==> config.mk <==
export PLATFORM = asap7
export DESIGN_NAME = ldst_dma_unit
export DESIGN_NICKNAME = d
export VERILOG_FILES = /design/src/rtl/ldst_dma_unit.sv
export SDC_FILE = /design/constraint.sdc
export NUM_CORES = 1
export LEC_CHECK = 0
export ABC_AREA = 1
export BUFFER_PORTS_ARGS = -buffer_cell BUFx2_ASAP7_75t_R
export CAP_MARGIN = 20
export CORE_UTILIZATION = 40
export CORNER = BC
export DETAILED_ROUTE_END_ITERATION = 10
export GPL_TIMING_DRIVEN = 0
export PLACE_DENSITY_LB_ADDON = 0.08
export SLEW_MARGIN = 25
export SYNTH_ARGS = -nofsm -noshare
export SYNTH_HDL_FRONTEND = slang
export SYNTH_SLANG_ARGS = --single-unit
export TNS_END_PERCENT = 10
==> constraint.sdc <==
# times in ps, capacitances in fF
create_clock -name clock -period 270 [get_ports clock]
set_input_delay 40.5 -clock clock [delete_from_list [all_inputs] [get_ports clock]]
set_output_delay 40.5 -clock clock [all_outputs]
set_load 10 [all_outputs]
==> src/rtl/ldst_dma_unit.sv <==
// ldst_dma_unit: one strided load/store DMA engine shared by NUM_CH command
// channels. Loads are credit-limited so read returns always fit the return FIFO.

// Per-channel output stage: only the channel that owns the engine sees activity.
module ldst_dma_lane #(
  parameter int WIDTH_DATA = 32
) (
  input  logic                  sel,
  input  logic                  cmd_win,
  input  logic                  st_ready,
  input  logic                  ld_valid,
  input  logic [WIDTH_DATA-1:0] ld_data,
  input  logic                  ld_last,
  input  logic                  done,
  output logic                  lane_cmd_ready,
  output logic                  lane_st_ready,
  output logic                  lane_ld_valid,
  output logic [WIDTH_DATA-1:0] lane_ld_data,
  output logic                  lane_ld_last,
  output logic                  lane_done
);
  // gate shared engine signals down to this lane
  always_comb begin
    lane_cmd_ready = cmd_win;
    lane_st_ready  = sel & st_ready;
    lane_ld_valid  = sel & ld_valid;
    lane_ld_data   = (sel & ld_valid) ? ld_data : '0;
    lane_ld_last   = sel & ld_valid & ld_last;
    lane_done      = sel & done;
  end
endmodule

module ldst_dma_unit #(
  parameter int WIDTH_DATA   = 32,
  parameter int WIDTH_ADDR   = 10,
  parameter int WIDTH_LENGTH = 10,
  parameter int NUM_CH       = 2,
  parameter int DEPTH_RET    = 4
) (
  input  logic                                 clock,
  input  logic                                 reset,
  input  logic [NUM_CH-1:0]                    I_Cmd_Valid,
  output logic [NUM_CH-1:0]                    O_Cmd_Ready,
  input  logic [NUM_CH-1:0]                    I_Cmd_Dir,
  input  logic [NUM_CH-1:0][WIDTH_ADDR-1:0]    I_Cmd_Base,
  input  logic [NUM_CH-1:0][WIDTH_ADDR-1:0]    I_Cmd_Stride,
  input  logic [NUM_CH-1:0][WIDTH_LENGTH-1:0]  I_Cmd_Length,
  input  logic [NUM_CH-1:0]                    I_St_Valid,
  input  logic [NUM_CH-1:0][WIDTH_DATA-1:0]    I_St_Data,
  output logic [NUM_CH-1:0]                    O_St_Ready,
  output logic [NUM_CH-1:0]                    O_Ld_Valid,
  output logic [NUM_CH-1:0][WIDTH_DATA-1:0]    O_Ld_Data,
  output logic [NUM_CH-1:0]                    O_Ld_Last,
  input  logic [NUM_CH-1:0]                    I_Ld_Ready,
  output logic [NUM_CH-1:0]                    O_Done,
  output logic                                 O_Mem_Req,
  output logic                                 O_Mem_We,
  output logic [WIDTH_ADDR-1:0]                O_Mem_Addr,
  output logic [WIDTH_DATA-1:0]                O_Mem_WData,
  input  logic                                 I_Mem_Gnt,
  input  logic                                 I_Mem_RValid,
  input  logic [WIDTH_DATA-1:0]                I_Mem_RData,
  output logic                                 O_Busy
);
  localparam int CW = (NUM_CH > 1) ? $clog2(NUM_CH) : 1;
  localparam int AW = $clog2(DEPTH_RET);
  localparam int NW = AW + 1;

  typedef enum logic [1:0] {IDLE, RUN, DRAIN, DONE} state_t;

  typedef struct packed {
    logic                    dir;
    logic [WIDTH_ADDR-1:0]   stride;
    logic [WIDTH_LENGTH-1:0] len;
  } desc_t;

  state_t                  state, state_nxt;
  desc_t                   desc;
  logic [CW-1:0]           g, rr_ptr, win_idx;
  logic                    rr_seen, win_found;
  int                      rr_start;
  logic [WIDTH_ADDR-1:0]   addr;
  logic [WIDTH_LENGTH-1:0] iss_cnt, pop_cnt;
  logic [NW-1:0]           outst, fcnt;
  logic [AW-1:0]           wp, rp;
  logic [WIDTH_DATA-1:0]   ret_mem [DEPTH_RET];
  logic [NW:0]             inflight;
  logic                    credit_ok, cmd_take, mem_req, mem_we, ld_vld, done;
  logic                    grant, ld_grant, last_grant, st_rdy, ld_last, pop, push;

  // credit = DEPTH_RET - fifo_count - outstanding, kept non-negative by construction
  assign inflight   = {1'b0, fcnt} + {1'b0, outst};
  assign credit_ok  = inflight < (NW+1)'(DEPTH_RET);
  assign grant      = mem_req & I_Mem_Gnt;
  assign ld_grant   = grant & ~desc.dir;
  assign st_rdy     = grant & desc.dir;
  assign last_grant = grant && (iss_cnt == desc.len - WIDTH_LENGTH'(1));
  assign ld_last    = ld_vld && (pop_cnt == desc.len - WIDTH_LENGTH'(1));
  assign pop        = ld_vld & I_Ld_Ready[g];
  // returns with nothing outstanding belong to an abandoned descriptor
  assign push       = I_Mem_RValid & (outst != '0);

  // round-robin pick: search starts after the last served channel, ch0 after reset
  always_comb begin
    rr_start = 0;
    if (rr_seen) rr_start = int'(rr_ptr) + 1;
    if (rr_start >= NUM_CH) rr_start = 0;
    win_found = 1'b0;
    win_idx   = '0;
    for (int i = 0; i < NUM_CH; i++)
      if (!win_found && i >= rr_start && I_Cmd_Valid[i]) begin
        win_found = 1'b1;
        win_idx   = CW'(i);
      end
    for (int i = 0; i < NUM_CH; i++)
      if (!win_found && i < rr_start && I_Cmd_Valid[i]) begin
        win_found = 1'b1;
        win_idx   = CW'(i);
      end
  end

  // FSM state register
  always_ff @(posedge clock) begin
    if (reset) state <= IDLE;
    else       state <= state_nxt;
  end

  // FSM next state
  always_comb begin
    state_nxt = state;
    case (state)
      IDLE:    if (cmd_take) state_nxt = (I_Cmd_Length[win_idx] == '0) ? DONE : RUN;
      RUN:     if (last_grant) state_nxt = desc.dir ? DONE : DRAIN;
      DRAIN:   if (outst == '0 && fcnt == '0) state_nxt = DONE;
      DONE:    state_nxt = IDLE;
      default: state_nxt = IDLE;
    endcase
  end

  // FSM outputs
  always_comb begin
    cmd_take = 1'b0;
    mem_req  = 1'b0;
    mem_we   = 1'b0;
    ld_vld   = 1'b0;
    done     = 1'b0;
    case (state)
      IDLE: cmd_take = win_found & ~reset;
      RUN: begin
        if (desc.dir) begin
          mem_req = I_St_Valid[g];
          mem_we  = 1'b1;
        end else begin
          mem_req = credit_ok;
          ld_vld  = fcnt != '0;
        end
      end
      DRAIN:   ld_vld = fcnt != '0;
      DONE:    done = 1'b1;
      default: ;
    endcase
  end

  // descriptor latch, address accumulator, word counters, arbitration pointer
  always_ff @(posedge clock) begin
    if (reset) begin
      desc    <= '0;
      g       <= '0;
      rr_ptr  <= '0;
      rr_seen <= 1'b0;
      addr    <= '0;
      iss_cnt <= '0;
      pop_cnt <= '0;
    end else begin
      if (cmd_take) begin
        g           <= win_idx;
        desc.dir    <= I_Cmd_Dir[win_idx];
        desc.stride <= I_Cmd_Stride[win_idx];
        desc.len    <= I_Cmd_Length[win_idx];
        addr        <= I_Cmd_Base[win_idx];
        iss_cnt     <= '0;
        pop_cnt     <= '0;
      end
      if (grant) begin
        addr    <= addr + desc.stride;
        iss_cnt <= iss_cnt + WIDTH_LENGTH'(1);
      end
      if (pop) pop_cnt <= pop_cnt + WIDTH_LENGTH'(1);
      if (state == DONE) begin
        rr_ptr  <= g;
        rr_seen <= 1'b1;
      end
    end
  end

  // outstanding-read count and return FIFO pointers
  always_ff @(posedge clock) begin
    if (reset) begin
      outst <= '0;
      fcnt  <= '0;
      wp    <= '0;
      rp    <= '0;
    end else begin
      case ({ld_grant, push})
        2'b10:   outst <= outst + NW'(1);
        2'b01:   outst <= outst - NW'(1);
        default: ;
      endcase
      case ({push, pop})
        2'b10:   fcnt <= fcnt + NW'(1);
        2'b01:   fcnt <= fcnt - NW'(1);
        default: ;
      endcase
      if (push) wp <= wp + AW'(1);
      if (pop)  rp <= rp + AW'(1);
    end
  end

  // return FIFO storage; contents are don't-care while empty
  always_ff @(posedge clock) begin
    if (push) ret_mem[wp] <= I_Mem_RData;
  end

  assign O_Mem_Req   = mem_req;
  assign O_Mem_We    = mem_we;
  assign O_Mem_Addr  = mem_req ? addr : '0;
  assign O_Mem_WData = (mem_req & desc.dir) ? I_St_Data[g] : '0;
  assign O_Busy      = state != IDLE;

  for (genvar i = 0; i < NUM_CH; i++) begin : g_lane
    ldst_dma_lane #(.WIDTH_DATA(WIDTH_DATA)) u_lane (
      .sel            (g == CW'(i)),
      .cmd_win        (cmd_take && (win_idx == CW'(i))),
      .st_ready       (st_rdy),
      .ld_valid       (ld_vld),
      .ld_data        (ret_mem[rp]),
      .ld_last        (ld_last),
      .done           (done),
      .lane_cmd_ready (O_Cmd_Ready[i]),
      .lane_st_ready  (O_St_Ready[i]),
      .lane_ld_valid  (O_Ld_Valid[i]),
      .lane_ld_data   (O_Ld_Data[i]),
      .lane_ld_last   (O_Ld_Last[i]),
      .lane_done      (O_Done[i])
    );
  end
endmodule

---- Yosys cells after proc, flatten, opt, wreduce, memory -nomap -nowiden ----
Memories as Yosys holds them, arrays and structs flattened. A register that Yosys moved wholly into a read port is not among the register bits.
Index checks and enable logic that the tools add are counted.
operators by class
  $lt $le $gt $ge ......................... 8
  multiplexer cells ....................... 52
  reductions and logical operators ........ 27
  add/sub/neg operators ................... 12
  equality and inequality tests ........... 12
  bitwise operators ....................... 19
operators by type and width
  cell                     number
  $mux W32                 5
  $mux W10                 12
  $ge A1 B32 Y1 const A    1
  $ge A2 B32 Y1 const A    1
  $ge A32 B3 Y1 const B    1
  $lt A1 B32 Y1 const A    1
  $lt A2 B32 Y1 const A    1
  $mux W1                  23
  $add A10 B1 Y10 const B  2
  $eq A10 B10 Y1           2
  $mux W2                  8
  $and A1 B1 Y1            15
  $logic_and A1 B1 Y1      12
  $pmux W3 S2              2
  $add A10 B10 Y10         1
  $logic_not A10 Y1        1
  $reduce_bool A2 Y1       5
  $sub A10 B1 Y10 const B  1
  $eq A2 B2 Y1 const B     4
  $pmux W2 S4              1
  $add A3 B1 Y3 const B    2
  $eq A2 B1 Y1 const B     3
  $logic_not A3 Y1         2
  $ne A2 B2 Y1 const B     3
  12 further kinds         21
storage, ports and cells
  memory bits (writable) .................. 128
  register bits after elaboration ......... 66
  output and inout port bits .............. 119
  memories ................................ 1
memories
  memory   depth  bits a word  rd ports  clocked after Yosys merged registers in  write ports  line  source
  ret_mem  4      32           1         1                                        1            86    logic [WIDTH_DATA-1:0] ret_mem [DEPTH_RET];

---- Depth between registers and ports, before layout ----
Gate-level depths: netlist of the first run.
  word-level depth ........................ 25
  gate-level depth with buffers ........... 13

---- Modules after synthesis ----
From an unflattened synthesis of the first run, not the netlist that was laid out.
second synthesis, totals
  cells, all modules ...................... 1,451
  area, all modules ....................... 169.113 sq um
by module, submodules not included
  module         area each (sq um)  cells each  instances
  ldst_dma_unit  158.470            1,303       1
  ldst_dma_lane  5.322              74          2

---- Least setup slack after synthesis of the first run ----
No wires, ideal clock.
  path kind ............................... register -> output
  start ................................... reg desc[0] (netlist bit)
  end ..................................... out O_Ld_Last[0]
  stages on the path, launching flop included .. 12
  path slack .............................. 7.4 ps
  arrival time ............................ 222.1 ps
  cell sequence ........................... DFFHQNx1 -> BUFx6f -> NAND2x2 -> NOR2x2 -> NAND3x2 -> INVx3 -> AOI21x1 -> NOR2x1 -> XOR2x2 -> OR3x1 -> NOR3x1 -> BUFx2
on the way
  longest elaborated chain between the ends .. 4
ends and longest elaborated chain
  item                 line  source
  start: declaration   78    desc_t desc;
  $sub A10 B1 Y10      98    assign ld_last = ld_vld && (pop_cnt == desc.len - WIDTH_LENGTH'(1));
  $eq A10 B10 Y1       98
  $logic_and A1 B1 Y1  98
  $and A1 B1 Y1        28    lane_ld_last = sel & ld_valid & ld_last;
  end: declaration     53    output logic [NUM_CH-1:0] O_Ld_Last,
Every way passes these cells.

---- Worst setup path in the final report of the first run ----
  start ................................... reg desc[2] (netlist bit)
  end ..................................... out O_Ld_Last[0]
The elaborated chain is that of the path after synthesis.

==> implementation parameters, run 1 <==
Parameter                              Value

Placed design
  Final weighted congestion of routability-driven global placement    between 0.5 and 0.6
  Worst slack at placement    -23.38 ps
  Post-detail-place hpwl    3.347 mm
  Input/output buffers    roughly 290
  Cell Area, Placed    about 200 sq um

Floorplan
  Die Width    approximately 23 um
  Die area    524.5 sq um
  Cell row count    77
  CORE AREA    roughly 430 sq um
  Height of the die    22.90 um
  Top-level I/O count    ~290
  Starting Density    40.33%

Timing
  Setup TNS    -2641 ps
  Timing-limited maximum frequency    roughly 3.1 GHz
  Final hold viol count    0
  Clock skew after layout    roughly 4.7 ps
  Number of setup violations in the final report    between 100 and 150
  Slew at the pin with the worst max-slew slack    between 70 and 80 ps
  Final WS setup    -50.84 ps
  Unrepaired setup endpoints after global routing    yes
  Max-slew violation count    0
  Min cycle time layout    320.8 ps
  Headroom to the max-slew limit    between 70% and 80%
  Tcrit/Tclk final    118.8%
  Worst-case hold slack    4.179 ps

Critical path
  Req. time, crit path    ~230 ps
  Most used cell along the critical path    BUFx6f_ASAP7_75t_R
  Source of the critical timing path    desc[2]
  Crit Reg-Reg Startpoint    state[1]
  Startpoint class of the critical path    flop
  Kind of cell adding the most delay to the critical path    simple AND/OR/NAND/NOR gates
  Arrival time worst endpoint    280 ps
  Critical-path cell with the highest stage delay    DFFHQNx1_ASAP7_75t_R
  Peak per-stage delay on the critical path    38 ps
  Worst Path Max Fanout    6
  WS Path Type    flop to output port
  Nature of the critical path endpoint    output port
  Worst-path cell chain    BUFx6f, NAND2x1, NOR2x2, NAND2x2, XNOR2x2, AO22x1, OR3x2, NOR3x1, BUFx6f
  Combined buffer and inverter count along the critical path    2

Power and ir drop
  Worst ir drop on vdd    roughly 7.5 mV
  Leakage    between 0.15 and 0.2 uW
  Power density cells    between 20000 and 25000 mW/mm^2

Cells and area
  Top library cells by usage in the layout, fill and taps aside    AO21x1_ASAP7_75t_R, BUFx2_ASAP7_75t_R, INVx1_ASAP7_75t_R, NOR2x1_ASAP7_75t_R, DFFHQNx1_ASAP7_75t_R
  Final standard cell area without fillers    222.8 sq um
  Nets    2126
  Final core occ    roughly half
  Fill cell instance count of the final layout    about 2.4k
  Number of diodes added for antenna fixing    0
  Most common cell after layout, fill and taps aside    AO21x1_ASAP7_75t_R
  Multi-input gate area in the final layout    99.26 sq um
  Area of all sequential standard cells    between 50 and 60 sq um
  Area added between synthesis and finish    27.52%
  Fraction of final layout cells sized beyond drive strength 1    between 30 and 40%

Synth
  Sequential cell area fraction in the yosys report    approximately a third
  Library cell with the largest summed area after synthesis    DFFHQNx1_ASAP7_75t_R
  Netlist area before placement    roughly 170 sq um
  Synth Flop Type    DFFHQNx1_ASAP7_75t_R
  Nets in the synthesized netlist    between 1.5k and 2k
  Total number of yosys warnings    1
  Number of different library cells in the post-synthesis netlist    39
  Area share of the leading cell type in the synthesized netlist    between 30% and 40%
  Synthesized area per cell    around 0.11 sq um
  Top cells by area, synth    DFFHQNx1_ASAP7_75t_R, AO21x1_ASAP7_75t_R, NOR2x1_ASAP7_75t_R
  Instance count of the mapped netlist    roughly 1.6k
  Number of synthesized register bits    196
  Share of flip-flops with an asynchronous set or reset after synthesis    0%

Global route
  Residual overflow from global routing    0
  Overall global routing resource usage    10.11%
  First-pass GRT wire length    approximately 6.8 mm
  Number of global-route vias before repair    approximately 13k
  Maximum number of pins on one net before global-route repair    17

Hold path
  Min-Delay Startpoint    I_Cmd_Length[7]
  HP Class    primary input to flop

Route
  Initial DRC Count    around 170
  Routed length on M2    1.765 mm
  Number of vias per cell after detailed routing    about 6.5
  Number of iterations in the first detailed-routing pass    4
  ANT nets after route    0
  WL M4    about 320 um
  Number of vias in the routed layout    13.83k
  Amount of wire on M3 after detailed routing    approximately 2.2 mm
  Average detailed-routed wire length per instance    2.105 um
  Total wire length    4.467 mm
  Number of remaining DRC errors    0

Clock tree
  H-tree depth    4
  CTS Sinks    196
  Clock transition at path regs    15 ps
  Clock tree from TritonCTS    built
  Latest clock arrival within the worst-skew pair    about 67 ps
  Total clock buffers created by CTS    17
  Max Buffers Root-to-Sink    2
  Root Buffer Master    BUFx4_ASAP7_75t_R

Run
  Total of max-cap violations    0

Run status
  Violated checks    negative setup slack
  Status    finished, violations left
==> layer usage <==
layer	global-route usage, %	up-vias	share of wire, %
M7	0	-	0
M6	0	0	0
M5	3.440	0	4.9
M4	2.978	222	7.1
M3	20.33	681	48
M2	22.54	7195	40
M1	-	5730	-
==> what timing repair did <==
action                                  in CTS  in global routing
hold buffers                                26                  3
pin swaps                                   16                 20
gates cloned                                 0                  3
setup buffers                               23                 30
resized for setup                          382                 40
endpoints found under the setup margin     116                116
endpoints found under the hold margin       19                  3
==> power breakdown <==
| group | total, uW | internal (uW) | switching (uW) | leakage (uW) |
|---|---|---|---|---|
| sequential | 1710 | 1600 | 117 | 0.0321 |
| clock | 915 | 485 | 431 | 0.00486 |
| combinational | 2060 | 936 | 1120 | 0.122 |
| total | 4690 | 3020 | 1670 | 0.159 |
==> kinds of logic (layout without fill, tap and decap cells) <==
family | after synthesis | in the layout | share of synthesized area, %
adders and majority gates | 2 | 2 | 0.1919
AOI/OAI and AO/OA | 469 | 469 | 26.33
and+or+nand+nor | 530 | 530 | 28.02
buffers and inverters | 360 | 752 | 11.01
DFF | 196 | 196 | 32.70
xor gates and xnor gates | 19 | 19 | 1.744
==> metrics by stage <==
stage / std cells / total power (uW)
after floorplan: 1576 / 3335
after global placement: 2015 / 3587
after detailed placement: 2015 / 3593
after CTS: 2091 / 4631
after global routing: 2122 / 4834
final: 2122 / 4685
==> registers in the layout, summed over array words and instances (netlist names), named ones only <==
signal and count:
iss_cnt 10, desc 21, rr_seen 1, fcnt 3, ret_mem 128, g 1, outst 3, state 2
wp 2, rp 2, addr 10, pop_cnt 10, rr_ptr 1
==> final cells by class <==
type,instances,area share [%]
multi-input cells,1020,44.54
flip-flops and latches,196,25.69
repair buffers,370,16.31
inverters,265,5.345
plain buffers,87,3.644
clock buffers,24,2.028
well taps,154,2.015
clock inverters,6,0.4187
==> worst min-delay path: cells and delay by family <==
kind	cells	cell delay, ps
AO/OA/AOI/OAI	2	20
AND/OR/NAND/NOR	1	11
buffers and inverters	1	11
==> final timing paths <==
kind             endpoint  slack (ps)  cells past startpoint
max reg2reg       addr[4]          12                     11
min reg2reg      outst[2]          44                      1
min               desc[7]           4                      4
max          O_Ld_Last[0]         -51                      9
==> cell usage after synthesis, types with 2 or more instances <==
cell	instances
AND2x4_ASAP7_75t_R	2
NAND2x1_ASAP7_75t_R	102
AO21x1_ASAP7_75t_R	326
DFFHQNx1_ASAP7_75t_R	196
OA21x2_ASAP7_75t_R	27
OR3x1_ASAP7_75t_R	2
BUFx3_ASAP7_75t_R	10
INVx2_ASAP7_75t_R	5
OR2x2_ASAP7_75t_R	5
AOI211x1_ASAP7_75t_R	2
OA211x2_ASAP7_75t_R	15
AOI21x1_ASAP7_75t_R	37
OR4x1_ASAP7_75t_R	3
NOR2x2_ASAP7_75t_R	3
NAND2x2_ASAP7_75t_R	8
AOI22x1_ASAP7_75t_R	4
AO22x1_ASAP7_75t_R	9
NAND3x1_ASAP7_75t_R	13
AND3x1_ASAP7_75t_R	20
INVx1_ASAP7_75t_R	259
OAI21x1_ASAP7_75t_R	27
BUFx2_ASAP7_75t_R	78
XOR2x2_ASAP7_75t_R	13
NOR2x1_ASAP7_75t_R	246
XNOR2x2_ASAP7_75t_R	6
AO32x1_ASAP7_75t_R	5
AO221x1_ASAP7_75t_R	10
AOI221x1_ASAP7_75t_R	6
NOR3x1_ASAP7_75t_R	7
AND2x2_ASAP7_75t_R	116
BUFx6f_ASAP7_75t_R	6
(Power assumes the default switching activity.)
==> inputs of run 2 (changes only) <==
- ABC_AREA: 1 -> unset
- GPL_TIMING_DRIVEN: 0 -> 1
- SLEW_MARGIN: 25 -> 20
==> implementation parameters, run 2 <==
Parameter                              Value

Critical path
  Worst Path Max Fanout    4 (was 6)
  Arrival time worst endpoint    293 ps (was 280 ps)
  WS Path Type    flop to output port (unchanged)
  Req. time, crit path    230 ps (about the same)
  Most used cell along the critical path    AND3x1_ASAP7_75t_R (was BUFx6f_ASAP7_75t_R)
  Peak per-stage delay on the critical path    47 ps (was 38 ps)
  Combined buffer and inverter count along the critical path    1 (was 2)
  Critical-path cell with the highest stage delay    DFFHQNx2_ASAP7_75t_R (was DFFHQNx1_ASAP7_75t_R)
  Nature of the critical path endpoint    output port (unchanged)
  Worst-path cell chain    AND5x2, AND4x1, AND2x2, XNOR2x2, XOR2x2, AND3x1, AND3x1, BUFx6f (was BUFx6f, NAND2x1, NOR2x2, NAND2x2, XNOR2x2, AO22x1, OR3x2, NOR3x1, BUFx6f)
  Startpoint class of the critical path    flop (unchanged)
  Kind of cell adding the most delay to the critical path    simple AND/OR/NAND/NOR gates (unchanged)

Timing
  Worst-case hold slack    2.666 ps (was 4.179 ps)
  Max-slew violation count    0 (unchanged)
  Final WS setup    -63.39 ps (was -50.84 ps)
  Tcrit/Tclk final    123.5% (was 118.8%)
  Timing-limited maximum frequency    3.000 GHz (was 3.117 GHz)
  Number of setup violations in the final report    111 (was 115)
  Slew at the pin with the worst max-slew slack    136.9 ps (was 73.74 ps)
  Min cycle time layout    333.4 ps (was 320.8 ps)
  Clock skew after layout    5.318 ps (was 4.716 ps)
  Final hold viol count    0 (unchanged)
  Headroom to the max-slew limit    57.23% (was 76.95%)
  Unrepaired setup endpoints after global routing    yes (unchanged)

Synth
  Number of different library cells in the post-synthesis netlist    38 (was 39)
  Post-synthesis xor/xnor area fraction    4.365% (was 1.744%)
  Instance count of the mapped netlist    1437 (was 1576)
  Adder-cell area share of the yosys netlist    0.6642% (was 0.1919%)
  Number of synthesized register bits    196 (unchanged)
  Top cells by area, synth    DFFHQNx1_ASAP7_75t_R, AO21x1_ASAP7_75t_R, NOR2x1_ASAP7_75t_R (unchanged)
  Library cell with the largest summed area after synthesis    DFFHQNx1_ASAP7_75t_R (unchanged)
  Share of flip-flops with an asynchronous set or reset after synthesis    0% (unchanged)
  Combinational family with the most area after synthesis    simple AND/OR/NAND/NOR gates (unchanged)
  Synth Flop Type    DFFHQNx1_ASAP7_75t_R (unchanged)
  Post-synthesis share of cell area spent on and, or, nand and nor gates    29.45% (was 28.02%)
  Nets in the synthesized netlist    1606 (was 1745)
  Total number of yosys warnings    1 (unchanged)
  Synthesized area per cell    0.1176 sq um (was 0.1109 sq um)
  Sequential cell area fraction in the yosys report    33.81% (was 32.70%)
  Netlist area before placement    169.0 sq um (was 174.8 sq um)
  Area share of the leading cell type in the synthesized netlist    33.81% (was 32.70%)
  Fraction of the mapped netlist area in compound gates    23.42% (was 26.33%)
  Most common cell in the synthesized netlist    AO21x1_ASAP7_75t_R (unchanged)
  Most numerous cell types in the synthesized netlist    AO21x1_ASAP7_75t_R, DFFHQNx1_ASAP7_75t_R, NOR2x1_ASAP7_75t_R (was AO21x1_ASAP7_75t_R, INVx1_ASAP7_75t_R, NOR2x1_ASAP7_75t_R)

Cells and area
  Final core occ    52.02% (was 51.42%)
  Largest register by flop count    ret_mem (unchanged)
  Most common cell after layout, fill and taps aside    AO21x1_ASAP7_75t_R (unchanged)
  Post-route non-filler standard cell count    1922 (was 2122)
  Fraction of final layout cells sized beyond drive strength 1    39.73% (was 36.53%)
  Final standard cell area without fillers    216.1 sq um (was 222.8 sq um)
  Area added between synthesis and finish    27.88% (was 27.52%)
  Top library cells by usage in the layout, fill and taps aside    AO21x1_ASAP7_75t_R, BUFx2_ASAP7_75t_R, DFFHQNx1_ASAP7_75t_R, NOR2x1_ASAP7_75t_R, AND3x1_ASAP7_75t_R (was AO21x1_ASAP7_75t_R, BUFx2_ASAP7_75t_R, INVx1_ASAP7_75t_R, NOR2x1_ASAP7_75t_R, DFFHQNx1_ASAP7_75t_R)
  Number of diodes added for antenna fixing    0 (unchanged)
  Flip-flop count of the largest register after layout    128 (unchanged)
  Largest registers ranked by flip-flop count    ret_mem (128), desc (21) (unchanged)
  Nets    1929 (was 2126)

Global route
  Number of global-route vias before repair    12.28k (was 13.15k)
  Residual overflow from global routing    0 (unchanged)
  Maximum number of pins on one net before global-route repair    68 (was 17)
  First-pass GRT wire length    6.206 mm (was 6.773 mm)
  Overall global routing resource usage    9.440% (was 10.11%)

Route
  ANT nets after route    0 (unchanged)
  Total wire length    4.111 mm (was 4.467 mm)
  Average detailed-routed wire length per instance    2.139 um (was 2.105 um)
  Number of remaining DRC errors    0 (unchanged)
  Initial DRC Count    280 (was 168)
  Number of vias in the routed layout    13.38k (was 13.83k)
  Number of iterations in the first detailed-routing pass    4 (unchanged)
  Number of vias per cell after detailed routing    6.961 (was 6.516)

Hold path
  HP Class    primary input to flop (unchanged)

Run
  Total of max-cap violations    0 (unchanged)

Run status
  Violated checks    negative setup slack (unchanged)
  Status    finished, violations left (unchanged)

Placed design
  Input/output buffers    286 (was 285)
  Final weighted congestion of routability-driven global placement    0.5499 (was 0.5478)
  Post-detail-place hpwl    2.887 mm (was 3.347 mm)
  Number of instances in the placed design    1812 (was 2015)
  Worst slack at placement    -5.010 ps (was -23.38 ps)
  Cell Area, Placed    191.8 sq um (was 200.0 sq um)

Floorplan
  Die Width    22.56 um (was 22.90 um)
  Height of the die    22.56 um (was 22.90 um)
  Cell row count    75 (was 77)
  Starting Density    40.68% (was 40.33%)
  Top-level I/O count    287 (unchanged)
  CORE AREA    415.5 sq um (was 433.3 sq um)
  Die area    508.8 sq um (was 524.5 sq um)

Clock tree
  Max Buffers Root-to-Sink    2 (unchanged)
  Root Buffer Master    BUFx4_ASAP7_75t_R (unchanged)
  Clock transition at path regs    16 ps (was 15 ps)
  H-tree depth    4 (unchanged)
  Latest clock arrival within the worst-skew pair    67 ps (about the same)
  CTS Sinks    196 (unchanged)
  Total clock buffers created by CTS    17 (unchanged)
  Clock tree from TritonCTS    built (unchanged)

Power and ir drop
  Power density cells    21330 mW/mm^2 (was 21030 mW/mm^2)
  Worst ir drop on vdd    6.327 mV (was 7.522 mV)
  Leakage    0.1560 uW (was 0.1587 uW)
## run 2: routing by layer
| metal | global-route usage, % | routed length [um] | vias up |
|---|---|---|---|
| M3 | 18.05 | 1892 | 600 |
| M7 | 0 | 0 | - |
| M4 | 2.871 | 288 | 195 |
| M2 | 22.26 | 1747 | 7104 |
| M6 | 0 | 0 | 0 |
| M5 | 2.981 | 182 | 0 |
| M1 | - | - | 5481 |
## run 2: worst paths after layout
kind / startpoint / end / slack, ps / cells past startpoint
worst max-delay path: desc[2] / O_Ld_Last[0] / -63 / 8
worst min-delay path: I_Mem_RData[1] / ret_mem[1][1] / 3 / 3
worst max register to register: fcnt[1] / state[0] / 18 / 8
worst min register to register: rr_seen / rr_seen / 39 / 1
## run 2: worst min-delay path, delay by kind of cell
kind | cells | cell delay, ps
buffers and inverters | 2 | 26
AOI/OAI and AO/OA | 1 | 15
## run 2: layout make-up
type	instances	area [sq um]
Clock buffer	24	5.220
Clock inverter	7	1.443
Fill cell	2283	199.4
Inverter	99	4.461
Multi-Input combinational cell	1013	98.90
Sequential cell	196	57.27
Tap cell	150	4.374
Timing Repair Buffer	433	44.48
## run 2: cell families (layout without fill, tap and decap cells)
family | Yosys count | count (layout)
XOR/XNOR | 46 | 46
adder cells (fa/ha/maj) | 8 | 8
buffers and inverters | 228 | 563
AND/OR/NAND/NOR | 555 | 555
AO/OA/AOI/OAI | 404 | 404
flip-flops | 196 | 196
## run 2: per-stage QoR
step | TNS (ps) | total power (uW)
global placement | -7.201 | 3532
floorplan | -6.533 | 3324
global route | -2823 | 4758
CTS | -1925 | 4599
detailed placement | -9.762 | 3537
finish | -1750 | 4611
## run 2: power by group
part	switching [uW]	leakage, uW	internal [uW]
sequential	265	0.0296	1670
clock	444	0.00570	569
combinational	729	0.121	938
total	1440	0.156	3170
## run 2: repair_timing
item                                    4_1_cts  5_1_grt
resized for setup                           369       34
cloned                                        4        5
pin swaps                                    76       17
hold endpoints to repair                    137       12
endpoints found under the setup margin      114      115
hold buffers                                 46        7
setup buffers                                 6       11
==> inputs of run 3 (changes only) <==
- ABC_AREA: unset -> 1
- CORE_ASPECT_RATIO: unset -> 0.5
- MAX_ROUTING_LAYER: unset -> M5
==> implementation parameters, run 3 (synthesized netlist as in run 1, its figures left out) <==
Parameter                              Value

Clock tree
  Root Buffer Master    BUFx8_ASAP7_75t_R (was BUFx4_ASAP7_75t_R)
  CTS Sinks    196 (unchanged)
  Latest clock arrival within the worst-skew pair    64 ps (was 67 ps)
  Clock transition at path regs    11 ps (was 16 ps)
  H-tree depth    4 (unchanged)
  Total clock buffers created by CTS    17 (unchanged)
  Clock tree from TritonCTS    built (unchanged)
  Max Buffers Root-to-Sink    2 (unchanged)

Critical path
  Kind of cell adding the most delay to the critical path    simple AND/OR/NAND/NOR gates (unchanged)
  Critical-path cell with the highest stage delay    DFFHQNx1_ASAP7_75t_R (was DFFHQNx2_ASAP7_75t_R)
  Worst Path Max Fanout    4 (unchanged)
  Startpoint class of the critical path    flop (unchanged)
  Worst-path cell chain    BUFx3, NAND2x1, NOR2x1, XOR2x2, NOR2x1, OR4x1, NOR2x1, NAND3x1, NOR3x1, BUFx6f (was AND5x2, AND4x1, AND2x2, XNOR2x2, XOR2x2, AND3x1, AND3x1, BUFx6f)
  Req. time, crit path    230 ps (about the same)
  Arrival time worst endpoint    271 ps (was 293 ps)
  WS Path Type    flop to output port (unchanged)
  Combined buffer and inverter count along the critical path    2 (was 1)
  Peak per-stage delay on the critical path    39 ps (was 47 ps)
  Most used cell along the critical path    NOR2x1_ASAP7_75t_R (was AND3x1_ASAP7_75t_R)
  Nature of the critical path endpoint    output port (unchanged)

Route
  Number of vias per cell after detailed routing    6.709 (was 6.961)
  Number of remaining DRC errors    0 (unchanged)
  ANT nets after route    0 (unchanged)
  Initial DRC Count    287 (was 280)
  Highest Signal Layer    M5 (unchanged)
  Number of iterations in the first detailed-routing pass    4 (unchanged)
  Average detailed-routed wire length per instance    2.145 um (was 2.139 um)
  Routed length on M2    1.860 mm (was 1.747 mm)
  Number of vias in the routed layout    13.70k (was 13.38k)
  Total wire length    4.380 mm (was 4.111 mm)
  WL M4    275 um (was 288 um)
  Amount of wire on M3 after detailed routing    1.995 mm (was 1.892 mm)

Cells and area
  Fraction of final layout cells sized beyond drive strength 1    34.99% (was 39.73%)
  Largest register by flop count    ret_mem (unchanged)
  Largest registers ranked by flip-flop count    ret_mem (128), desc (21) (unchanged)
  Post-route non-filler standard cell count    2042 (was 1922)
  Most common cell after layout, fill and taps aside    AO21x1_ASAP7_75t_R (unchanged)
  Nets    2062 (was 1929)
  Top library cells by usage in the layout, fill and taps aside    AO21x1_ASAP7_75t_R, INVx1_ASAP7_75t_R, NOR2x1_ASAP7_75t_R, BUFx2_ASAP7_75t_R, DFFHQNx1_ASAP7_75t_R (was AO21x1_ASAP7_75t_R, BUFx2_ASAP7_75t_R, DFFHQNx1_ASAP7_75t_R, NOR2x1_ASAP7_75t_R, AND3x1_ASAP7_75t_R)
  Area added between synthesis and finish    26.79% (was 27.88%)
  Number of diodes added for antenna fixing    0 (unchanged)
  Flip-flop count of the largest register after layout    128 (unchanged)
  Final core occ    51.54% (was 52.02%)

Placed design
  Final weighted congestion of routability-driven global placement    0.6361 (was 0.5499)
  Post-detail-place hpwl    3.176 mm (was 2.887 mm)
  Input/output buffers    286 (unchanged)
  Number of instances in the placed design    1956 (was 1812)

Floorplan
  Height of the die    16.78 um (was 22.56 um)
  Top-level I/O count    287 (unchanged)
  Die area    529.6 sq um (was 508.8 sq um)
  Cell row count    54 (was 75)
  CORE AREA    429.9 sq um (was 415.5 sq um)
  Die Width    31.56 um (was 22.56 um)
  Starting Density    40.65% (was 40.68%)

Timing
  Final hold viol count    0 (unchanged)
  Min cycle time layout    311.3 ps (was 333.4 ps)
  Max-slew violation count    0 (unchanged)
  Clock skew after layout    8.156 ps (was 5.318 ps)
  Timing-limited maximum frequency    3.213 GHz (was 3.000 GHz)
  Number of setup violations in the final report    115 (was 111)
  Slew at the pin with the worst max-slew slack    99.83 ps (was 136.9 ps)
  Tcrit/Tclk final    115.3% (was 123.5%)
  Unrepaired setup endpoints after global routing    yes (unchanged)
  Final WS setup    -41.28 ps (was -63.39 ps)
  Headroom to the max-slew limit    68.80% (was 57.23%)
  Setup TNS    -2131 ps (was -1750 ps)

Power and ir drop
  PnR Total Power    4894 uW (was 4611 uW)
  Worst ir drop on vdd    7.948 mV (was 6.327 mV)
  Power density cells    22090 mW/mm^2 (was 21330 mW/mm^2)
  Leakage    0.1593 uW (was 0.1560 uW)

Run status
  Status    finished, violations left (unchanged)
  Violated checks    negative setup slack (unchanged)

Global route
  Maximum number of pins on one net before global-route repair    65 (was 68)
  Residual overflow from global routing    0 (unchanged)
  Overall global routing resource usage    12.92% (was 9.440%)
  First-pass GRT wire length    6.724 mm (was 6.206 mm)
  Number of global-route vias before repair    13.26k (was 12.28k)

Hold path
  HP Class    primary input to flop (unchanged)

Run
  Total of max-cap violations    0 (unchanged)
-- run 3: layout make-up --
cell class,instances,area (sq um)
clock buffer,20,5.570
clock inverter,12,2.216
fill,2342,208.3
inverter,265,11.85
multi-input combinational,1020,100.1
sequential,196,57.21
tap,136,3.966
timing repair buffer,393,40.63
-- run 3: worst paths after layout --
| kind | slack [ps] | to | cells after the start | from |
|---|---|---|---|---|
| max | -41 | O_Ld_Last[1] | 10 | desc[3] |
| min | 5 | desc[5] | 5 | I_Cmd_Length[15] |
| max reg2reg | 19 | outst[0] | 11 | state[1] |
| min reg2reg | 43 | flop | 1 | rp[1] |
-- run 3: metrics by stage --
stage | cell area [sq um] | worst slack, ps | hold slack (ps)
6_report | 221.6 | -41.28 | 4.596
5_1_grt | 221.6 | -51.26 | 2.565
4_1_cts | 219.1 | -46.43 | 0.08268
3_5_place_dp | 198.1 | 7.666 | 44.02
3_3_place_gp | 198.1 | 9.408 | 44.07
2_1_floorplan | 174.8 | 7.445 | 40.79
-- run 3: per-layer routing --
| layer | vias to the layer above | GRT usage, % |
|---|---|---|
| M7 | - | - |
| M6 | 0 | - |
| M5 | 0 | 3.526 |
| M4 | 254 | 2.779 |
| M3 | 633 | 19.14 |
| M2 | 7208 | 23.08 |
| M1 | 5604 | - |
-- run 3: tightest hold or removal path, stage by stage --
cell	delay, ps
BUFx2_ASAP7_75t_R	10
INVx1_ASAP7_75t_R	6
NAND3x1_ASAP7_75t_R	8
OAI21x1_ASAP7_75t_R	7
AOI21x1_ASAP7_75t_R	7
-- run 3: what timing repair did --
action                                  4_1_cts  5_1_grt
pin swaps                                    14        4
setup buffers                                20        6
resized for setup                           330       39
hold buffers                                 21        0
hold endpoints to repair                     18        0
cloned                                        4        3
endpoints found under the setup margin      115      115
-- run 3: report_power, final --
part | total (uW) | switching [uW] | internal (uW)
sequential | 1720 | 119 | 1600
clock | 1140 | 518 | 625
combinational | 2030 | 1120 | 914
total | 4890 | 1760 | 3140
